## config.mk

```make
export PLATFORM = asap7
export DESIGN_NAME = node_rx_ejector
export DESIGN_NICKNAME = d
export VERILOG_FILES = /design/src/rtl/node_net_pkg.sv /design/src/rtl/rx_vc_fifo.sv /design/src/rtl/node_rx_ejector.sv
export SDC_FILE = /design/constraint.sdc
export NUM_CORES = 1
export LEC_CHECK = 0
export ABC_AREA = 1
export BUFFER_PORTS_ARGS = -buffer_cell BUFx3_ASAP7_75t_R
export CAP_MARGIN = 0
export CORE_MARGIN = 1
export CORE_UTILIZATION = 41
export CORNER = TC
export CTS_CLUSTER_SIZE = 30
export DETAILED_ROUTE_END_ITERATION = 12
export HOLD_SLACK_MARGIN = 12.0
export PLACE_DENSITY = 0.67
export SLEW_MARGIN = 5
export SYNTH_ARGS = -nofsm -noshare
export SYNTH_HDL_FRONTEND = slang
export SYNTH_SLANG_ARGS = --single-unit
```

## constraint.sdc

```tcl
# times in ps, capacitances in fF
create_clock -name N_clk -period 530 [get_ports N_clk]
set_input_delay 159 -clock N_clk [delete_from_list [all_inputs] [get_ports N_clk]]
set_output_delay 159 -clock N_clk [all_outputs]
set_load 5 [all_outputs]
```

## src/rtl/node_net_pkg.sv

```systemverilog
// node_net_pkg: flit field offsets, widths, arbiter state type and VC index sizing shared by the node network blocks.
package node_net_pkg;
  localparam int FLIT_W   = 73;
  localparam int ID_W     = 8;
  localparam int DATA_W   = 32;
  localparam int CREDIT_W = 3;
  localparam int VALID    = 72;
  localparam int TAIL     = 71;
  localparam int DST_HI   = 70;
  localparam int DST_LO   = 63;
  localparam int VC_HI    = 62;
  localparam int SRC_HI   = 39;
  localparam int SRC_LO   = 32;
  localparam int DATA_HI  = 31;
  localparam int DATA_LO  = 0;
  localparam int ENTRY_W  = 1 + ID_W + DATA_W;
  typedef enum logic {ARB_IDLE, ARB_PRESENT} arb_state_t;
  function automatic int vc_bits(input int n);
    return (n <= 1) ? 1 : $clog2(n);
  endfunction
endpackage

```

## src/rtl/rx_vc_fifo.sv

```systemverilog
// rx_vc_fifo: per-VC synchronous FIFO exposing head, next-after-head and occupancy for same-cycle re-arbitration.
module rx_vc_fifo #(
  parameter int DEPTH = 4,
  parameter int W = 41
) (
  input  logic                       clk,
  input  logic                       rst,
  input  logic                       i_wr,
  input  logic [W-1:0]               i_wdata,
  input  logic                       i_rd,
  output logic [W-1:0]               o_head,
  output logic [W-1:0]               o_next,
  output logic [$clog2(DEPTH):0]     o_count,
  output logic                       o_full
);
  localparam int AW = $clog2(DEPTH);
  logic [W-1:0] r_mem [DEPTH];
  logic [AW:0] r_wp, r_rp;
  assign o_count = r_wp - r_rp;
  assign o_full  = o_count == (AW+1)'(DEPTH);
  assign o_head  = r_mem[r_rp[AW-1:0]];
  assign o_next  = r_mem[r_rp[AW-1:0] + AW'(1)];
  always_ff @(posedge clk) begin
    if (rst) begin
      r_wp <= '0;
      r_rp <= '0;
    end else begin
      if (i_wr && !o_full) begin
        r_mem[r_wp[AW-1:0]] <= i_wdata;
        r_wp <= r_wp + (AW+1)'(1);
      end
      if (i_rd && o_count != '0) r_rp <= r_rp + (AW+1)'(1);
    end
  end
endmodule

```

## src/rtl/node_rx_ejector.sv

```systemverilog
// node_rx_ejector: buffers router flits per VC, presents them to the PE round-robin and returns freed slots as credits.
// Define RX_EJECT_STATS_EN to add saturating accepted/dropped flit counters.
module node_rx_ejector import node_net_pkg::*; #(
  parameter int NUM_VCS = 2,
  parameter int FIFO_DEPTH = 4,
  parameter int VC_BITS = vc_bits(NUM_VCS)
) (
  input  logic                N_clk,
  input  logic                N_rst,
  input  logic [ID_W-1:0]     Node_id,
  input  logic [FLIT_W-1:0]   Node_i_flit,
  output logic                Node_o_credit_valid,
  output logic [CREDIT_W-1:0] Node_o_credit,
  output logic                Rx_o_valid,
  input  logic                Rx_i_ready,
  output logic [DATA_W-1:0]   Rx_o_data,
  output logic [ID_W-1:0]     Rx_o_src,
  output logic [VC_BITS-1:0]  Rx_o_vc,
  output logic                Rx_o_tail,
`ifdef RX_EJECT_STATS_EN
  output logic [15:0]         Rx_o_stat_rx,
  output logic [15:0]         Rx_o_stat_drop,
`endif
  output logic [1:0]          Rx_o_err
);
  localparam int CNT_W = $clog2(FIFO_DEPTH) + 1;
  arb_state_t r_state;
  logic [VC_BITS-1:0] r_vc, r_cptr;
  logic [ENTRY_W-1:0] r_ent;
  logic [CNT_W-1:0] r_pend [NUM_VCS];
  logic [1:0] r_err;
  logic [ENTRY_W-1:0] w_in;
  logic [ENTRY_W-1:0] w_nh [NUM_VCS];
  logic [ENTRY_W-1:0] w_head [NUM_VCS];
  logic [ENTRY_W-1:0] w_nxt [NUM_VCS];
  logic [CNT_W-1:0] w_cnt [NUM_VCS];
  logic [NUM_VCS-1:0] w_full, w_wr, w_mis, w_pop, w_avail, w_dec;
  logic [VC_BITS-1:0] w_vc, w_gnt, w_csel, w_ai, w_ci;
  logic w_fv, w_hit, w_free, w_gnt_ok, w_ovf;
  assign w_fv   = Node_i_flit[VALID];
  assign w_hit  = Node_i_flit[DST_HI:DST_LO] == Node_id;
  assign w_vc   = Node_i_flit[VC_HI -: VC_BITS];
  assign w_in   = {Node_i_flit[TAIL], Node_i_flit[SRC_HI:SRC_LO], Node_i_flit[DATA_HI:DATA_LO]};
  assign w_free = r_state == ARB_IDLE || Rx_i_ready;
  assign w_ovf  = w_fv && w_hit && w_wr == '0;
  for (genvar g = 0; g < NUM_VCS; g++) begin : g_vc
    assign w_wr[g]    = w_fv && w_hit && w_vc == VC_BITS'(g) && !w_full[g];
    assign w_mis[g]   = w_fv && !w_hit && w_vc == VC_BITS'(g);
    assign w_pop[g]   = r_state == ARB_PRESENT && Rx_i_ready && r_vc == VC_BITS'(g);
    assign w_dec[g]   = Node_o_credit_valid && w_csel == VC_BITS'(g);
    // The next head may be the entry behind a popped head, or the flit being written this very edge.
    assign w_avail[g] = w_wr[g] || w_cnt[g] > CNT_W'(w_pop[g]);
    assign w_nh[g]    = w_cnt[g] > CNT_W'(w_pop[g]) ? (w_pop[g] ? w_nxt[g] : w_head[g]) : w_in;
    rx_vc_fifo #(.DEPTH(FIFO_DEPTH), .W(ENTRY_W)) u_fifo (
      .clk(N_clk),
      .rst(N_rst),
      .i_wr(w_wr[g]),
      .i_wdata(w_in),
      .i_rd(w_pop[g]),
      .o_head(w_head[g]),
      .o_next(w_nxt[g]),
      .o_count(w_cnt[g]),
      .o_full(w_full[g])
    );
    always_ff @(posedge N_clk) begin
      if (N_rst) r_pend[g] <= '0;
      else r_pend[g] <= r_pend[g] + CNT_W'(w_pop[g]) + CNT_W'(w_mis[g]) - CNT_W'(w_dec[g]);
    end
  end
  always_comb begin
    w_gnt_ok = 1'b0;
    w_gnt = r_vc;
    w_ai = '0;
    for (int k = 1; k <= NUM_VCS; k++) begin
      w_ai = VC_BITS'((int'(r_vc) + k) % NUM_VCS);
      if (!w_gnt_ok && w_avail[w_ai]) begin
        w_gnt_ok = 1'b1;
        w_gnt = w_ai;
      end
    end
  end
  always_comb begin
    Node_o_credit_valid = 1'b0;
    w_csel = r_cptr;
    w_ci = '0;
    for (int k = 1; k <= NUM_VCS; k++) begin
      w_ci = VC_BITS'((int'(r_cptr) + k) % NUM_VCS);
      if (!Node_o_credit_valid && r_pend[w_ci] != '0) begin
        Node_o_credit_valid = 1'b1;
        w_csel = w_ci;
      end
    end
  end
  always_ff @(posedge N_clk) begin
    if (N_rst) begin
      r_state <= ARB_IDLE;
      r_vc <= '0;
      r_cptr <= '0;
      r_ent <= '0;
      r_err <= '0;
    end else begin
      if (w_free) r_state <= w_gnt_ok ? ARB_PRESENT : ARB_IDLE;
      if (w_free && w_gnt_ok) begin
        r_vc <= w_gnt;
        r_ent <= w_nh[w_gnt];
      end
      if (Node_o_credit_valid) r_cptr <= w_csel;
      r_err <= r_err | {|w_mis, w_ovf};
    end
  end
  assign Node_o_credit = CREDIT_W'(w_csel);
  assign Rx_o_valid = r_state == ARB_PRESENT;
  assign {Rx_o_tail, Rx_o_src, Rx_o_data} = r_ent;
  assign Rx_o_vc = r_vc;
  assign Rx_o_err = r_err;
`ifdef RX_EJECT_STATS_EN
  logic [15:0] r_stat_rx, r_stat_drop;
  always_ff @(posedge N_clk) begin
    if (N_rst) begin
      r_stat_rx <= '0;
      r_stat_drop <= '0;
    end else begin
      if (|w_wr && r_stat_rx != 16'hFFFF) r_stat_rx <= r_stat_rx + 16'd1;
      if ((|w_mis || w_ovf) && r_stat_drop != 16'hFFFF) r_stat_drop <= r_stat_drop + 16'd1;
    end
  end
  assign Rx_o_stat_rx = r_stat_rx;
  assign Rx_o_stat_drop = r_stat_drop;
`endif
endmodule

```

==> results of run 1 <==
worst max path at each step:
| stage | start | to | slack [ps] | cells past startpoint |
|---|---|---|---|---|
| CTS | g_vc[0].u_fifo.r_rp[1] | r_ent[15] | 51 | 11 |
| floorplan | g_vc[0].u_fifo.r_rp[0] | g_vc[0].u_fifo.r_mem[0][10] | 38 | 15 |
| global route | g_vc[0].u_fifo.r_rp[1] | r_ent[15] | 32 | 11 |
| detailed placement | Node_id[5] | g_vc[1].u_fifo.r_mem[0][22] | 46 | 11 |
| finish | g_vc[0].u_fifo.r_rp[1] | r_ent[15] | 40 | 11 |
| global placement | Node_id[3] | g_vc[1].u_fifo.r_mem[0][22] | 50 | 11 |
registers in the layout, summed over array words and instances, names as in the netlist, named ones only:
register / count
r_cptr: 1
Rx_o_valid: 1
r_ent: 41
g_vc.u_fifo.r_mem: 328
g_vc.u_fifo.r_wp: 6
Rx_o_vc: 1
Rx_o_err: 2
g_vc.u_fifo.r_rp: 6
r_pend: 6
metal layers:
| metal | share of wire (%) | global-route usage (%) | vias up |
|---|---|---|---|
| M2 | 37 | 25.44 | 14760 |
| M4 | 11 | 2.012 | 158 |
| M7 | 0 | 0 | - |
| M3 | 50 | 22.59 | 1616 |
| M6 | 0.022 | 0 | 0 |
| M5 | 2.0 | 1.481 | 3 |
| M1 | - | - | 10020 |
cells by family after synthesis:
kind of cell | after synthesis
AOI/OAI and AO/OA | 1276
and+or+nand+nor | 806
buffers and inverters | 557
DFF | 397
xor gates and xnor gates | 27
adders and majority gates | 5
other | 1
Yosys cell counts:
library cell | number | area, um2
NOR2x1 | 171 | 14.96
INVx1 | 303 | 13.25
OAI21x1 | 311 | 36.28
FAx1 | 5 | 1.021
OR3x1 | 7 | 0.6124
AO22x1 | 14 | 1.837
NAND2x1 | 564 | 49.34
AO21x1 | 615 | 53.80
OA21x2 | 76 | 7.757
NAND2x2 | 2 | 0.2916
BUFx2 | 226 | 16.48
BUFx3 | 15 | 1.312
DFFHQNx1 | 397 | 115.8
AOI21x1 | 176 | 20.53
NAND3x1 | 4 | 0.6415
AOI22x1 | 70 | 10.21
XNOR2x2 | 11 | 1.764
AND2x2 | 6 | 0.5249
OAI22x1 | 11 | 1.604
INVx3 | 1 | 0.07290
TIELOx1 | 1 | 0.04374
NOR2x2 | 1 | 0.1458
NOR3x1 | 2 | 0.3208
XOR2x2 | 16 | 2.566
AOI211x1 | 3 | 0.5249
BUFx4f | 9 | 1.050
AND3x1 | 45 | 3.937
INVx2 | 3 | 0.1750
OR4x1 | 3 | 0.3062
OR2x2 | 1 | 0.08748
stage by stage:
step	total power, W	hold WS (ps)	utilization, %	instances
after CTS	0.001825	60.08	43.17	3322
final	0.001820	60.11	43.17	3322
after global placement	0.001163	59.53	42.07	3282
after detailed placement	0.001165	60.07	42.07	3282
after global routing	0.001857	62.45	43.17	3322
after floorplan	0.001125	58.44	-	3070
power groups by stage:
stage | clock network (W) | registers [W] | logic, W
finish | 0.000686 | 0.000926 | 0.000208
global route | 0.000714 | 0.000925 | 0.000218
CTS | 0.000689 | 0.000928 | 0.000208
detailed placement | 0 | 0.000957 | 0.000208
global placement | 0 | 0.000957 | 0.000207
floorplan | 0 | 0.000956 | 0.000170
worst max-delay path, stage by stage (launching register included):
cell      delay, ps
DFFHQNx2         87
INVx1            29
BUFx3            53
NOR2x1           27
BUFx3            68
INVx1            79
NAND2x1          37
AOI21x1          18
OAI21x1          20
OAI21x1          17
AOI21x1          21
AOI21x1          12
layout by cell type, fill, tap and decap left out, types with 45 or more instances in the layout:
master	count
AND3x1	45
AO21x1	615
AOI21x1	176
AOI22x1	70
BUFx3	159
DFFHQNx1	392
INVx1	296
NAND2x1	564
NOR2x1	171
OA21x2	76
OAI21x1	311
final cells by class:
cell class                 instances  area [um2]  share of cell area, %
clock buffer                      35       8.952                  2.390
clock inverter                     5      0.6707                 0.1790
inverter                         307       13.60                  3.631
multi-input combinational       2114       209.0                  55.80
sequential                       397       115.9                  30.92
tap                              273       7.961                  2.125
tie                                2     0.08748                0.02335
timing repair buffer             189       18.46                  4.927
==> metrics.yaml, run 1 <==
synth:
  ys_types: 30
  netlist_area_um2: 357.2
  yosysWarningCount: 1
  synth-xor-area-share_pct: 1.212
  synth_area_per_cell_um2: 0.1164
  yosysSeqAreaShare_pct: 32.41
  yosys.area_share.simple_pct: 19.92
  synthAdderAreaFrac_pct: 0.2857
  synth_compound_area_share_pct: 37.10
  synth-seq-cells: 397
  synth_comb_area_leader: "compound AO/OA/AOI/OAI gates"
  synthesis.instances: 3069
clock_tree:
  cts_resized: 0
  cts_setup_buffers: 0
  ctsHoldBuffers: 0
  ctsHtreeMaxLevel: 1
  cts_inserted_buffers: 24
  cts_root_buffer: "BUFx8"
  clk_path_buf_depth: 3
  clkTransAtPathRegs_ps: 16
  clkSinkCount: 397
  cts_tree: "done"
  clkLatencyLatePin_ps: 100
worst_hold_path:
  holdPathStages: 2
  min_to: "r_pend[0][2]"
  hold_path_class: "reg2reg"
  hold_start: "r_pend[0][2]"
sta:
  setup_slack_ps: 39.86
  skew_ps: 9.903
  relSlewSlack_pct: 26.48
  tightestPinTransition_ps: 235.3
  final_max_slew_viol_count: 0
  setup_tns_ps: 0
  rsz0062_at_grt: "no"
  hold_viol: 0
  fmax_ghz: 2.040
  period_minus_slack_ps: 490.1
  fin_crit_sh_pct: 92.48
  setup_viol_count_final: 0
setup_path:
  criticalPathCategory: "reg2reg"
  crit_arrival_ps: 578
  end_kind: "flip-flop"
  cp_data_required_time_ps: 618
  cp_max_fo: 26
  rrSetupSlack_ps: 40
  reg2reg_from: "g_vc[0].u_fifo.r_rp[1]"
  reg2reg_to: "r_ent[15]"
  start_kind: "flip-flop"
  rr_worst_depth: 11
power:
  power_frac_comb_pct: 11.4
  switchingPower_w: 0.0004645
  p_leak_nw: 389.2
  p_int_w: 0.001355
  power_density_nw_per_um2: 4857
  power_frac_clock_pct: 37.7
  ir_worst_vdd_mv: 3.339
  p_sw_share_pct: 25.53
  pwr-share-seq_pct: 50.9
drt:
  wl_per_cell_um: 2.707
  routed_wl_um: 8992
  via_per_inst: 7.993
  drt_first_pass_iters: 4
  antenna_left: 0
  routed-wl-m4_um: 970
  drt-m2-wl_um: 3357
  dr_wl_m3_um: 4481
  route.detailed.drc: 0
  vias: 26550
  drtIter0Drc: 449
die:
  die_h_um: 31.52
  start_util_pct: 41.17
  coreArea_um2: 867.7
  fp-row-count: 109
  die_area_um2: 993.3
  io_pins: 133
  die-width_um: 31.52
cells_and_area:
  fillCellCount: 4387
  drive_gt1_share_pct: 11.74
  area_delta_synth_final_pct: 4.882
  design_area_um2: 374.6
  diodes: 0
  nets: 3124
place:
  port_buffers: 108
  pre_cts_ws_ps: 45.64
  hpwl_um: 5621
  gp_congestion: 0.5629
  dpl-instance-area_um2: 365.0
grt:
  grt_pass1_vias: 23200
  grt_max_degree: 83
  gr-total-overflow: 0
  grt.total_usage_pct: 10.67
  grt_pass1_wl_um: 13410
flow_run:
  maxCapViolCount: 0
outcome:
  status: "complete, no violations"
Note: power is estimated with default switching activity, not from simulation.
==> inputs of run 2 (changes only) <==
Settings changed: CORE_UTILIZATION 41 to 65, PLACE_DENSITY 0.67 to 0.94, RECOVER_POWER set to 25.
Clock period 530 ps to 595 ps, I/O delays scaled along.
==> metrics.yaml, run 2 (synthesized netlist as in run 1, its figures left out) <==
drt:
  drt_first_pass_iters: 4
  vias: 27630
  routed_wl_um: 9035
  wl_per_cell_um: 2.815
  drtIter0Drc: 625
  via_per_inst: 8.606
  antenna_left: 0
  route.detailed.drc: 0
cells_and_area:
  diodes: 0
  fillCellCount: 2414
  drive_gt1_share_pct: 11.22
  largest_reg_flops: 328
  area_delta_synth_final_pct: 3.314
  final_common_cell: "AO21x1"
  nets: 3112
  fin_util_pct: 67.97
  final_cell_mix: "AO21x1 (615), NAND2x1 (564), DFFHQNx1 (394)"
place:
  hpwl_um: 5555
  port_buffers: 108
  gp_congestion: 0.6005
die:
  die-width_um: 25.44
  die_h_um: 25.44
  fp-row-count: 86
  start_util_pct: 65.79
  die_area_um2: 647.3
  io_pins: 133
  coreArea_um2: 542.9
grt:
  grt_pass1_wl_um: 13710
  use_m2_pct: 33.85
  busiest_layer: "M3"
  grt_pass1_vias: 25930
  grt.total_usage_pct: 16.53
  gr-total-overflow: 0
  grtUsagem4_pct: 4.221
  grt_max_degree: 83
  grtUsagem3_pct: 37.45
power:
  power_w: 0.001617
  ir_worst_vdd_mv: 2.270
  p_leak_nw: 380.5
  power_density_nw_per_um2: 4382
setup_path:
  start_kind: "flip-flop"
  end_kind: "flip-flop"
  criticalPathCategory: "reg2reg"
  cp_max_fo: 26
  crit_arrival_ps: 624
  cp_data_required_time_ps: 680
flow_run:
  maxCapViolCount: 0
sta:
  relSlewSlack_pct: 17.66
  skew_ps: 9.999
  final_max_slew_viol_count: 0
  setup_tns_ps: 0
  fin_crit_sh_pct: 90.61
  rsz0062_at_grt: "no"
  setup_viol_count_final: 0
  hold_viol: 0
  tightestPinTransition_ps: 263.5
  fmax_ghz: 1.855
  period_minus_slack_ps: 539.1
clock_tree:
  cts_setup_buffers: 0
  cts_tree: "done"
  cts_resized: 0
  ctsHtreeMaxLevel: 1
  ctsHoldBuffers: 0
  clkSinkCount: 397
  clkTransAtPathRegs_ps: 17
  clk_path_buf_depth: 3
  cts_root_buffer: "BUFx8"
  clkLatencyLatePin_ps: 98
  cts_inserted_buffers: 22
worst_hold_path:
  hold_path_class: "reg2reg"
outcome:
  status: "complete, no violations"
## run 2: cell count changes in the layout (fill, tap and decap cells not counted), moves of 2 or more
cell | before | now
INVx2 | 10 | 7
INVx3 | 5 | 2
BUFx16f | 21 | 19
DFFHQNx2 | 4 | 2
INVx1 | 296 | 300
BUFx6f | 27 | 17
DFFHQNx1 | 392 | 394
BUFx3 | 159 | 108
BUFx2 | 2 | 56
## run 2: layout make-up
class	count	area, um2	area share (%)
tie	2	0.08748	0.02371
clock buffer	35	9.040	2.450
inverter	307	13.53	3.666
timing repair buffer	179	15.86	4.299
clock inverter	4	0.6269	0.1699
multi-input combinational	2114	209.0	56.65
sequential	397	115.8	31.39
tap	172	5.016	1.359
## run 2: critical path, stage by stage (launching register included)
cell      delay [ps]
DFFHQNx1         114
INVx1             42
BUFx3             59
NOR2x1            27
BUFx3             67
INVx1             79
NAND2x1           38
AOI21x1           18
OAI21x1           21
OAI21x1           20
AOI21x1           18
AOI21x1           13
## run 2: through the flow
step / area [um2] / setup WS, ps / hold slack, ps / instances
after floorplan: 357.2 / 103.5 / 58.44 / 3070
after global placement: 360.3 / 54.30 / 59.19 / 3171
after detailed placement: 360.3 / 49.31 / 60.59 / 3171
after CTS: 370.0 / 91.67 / 60.55 / 3210
after global routing: 369.0 / 47.32 / 63.04 / 3210
final: 369.0 / 55.87 / 60.13 / 3210
## run 2: path summary, 6_finish.rpt
path	slack, ps	depth (start not counted)	from	end
max	56	11	g_vc[0].u_fifo.r_rp[1]	r_ent[12]
min	60	2	r_pend[0][2]	r_pend[0][2]
max reg2reg	56	11	g_vc[0].u_fifo.r_rp[1]	r_ent[12]
min reg2reg	60	2	r_pend[0][2]	r_pend[0][2]
## run 2: routing by layer
layer  part of all wire, %  wire length [um]
M3                      52              4711
M6                    0.11                10
M7                    0.11                10
M4                      17              1571
M5                     4.2               379
M2                      26              2352
## run 2: power breakdown
group          total (W)  internal (W)  leakage [nW]  switching (W)
sequential      0.000824      0.000813          86.1      0.0000115
combinational   0.000184     0.0000750           280       0.000109
clock           0.000609      0.000321          14.5       0.000288
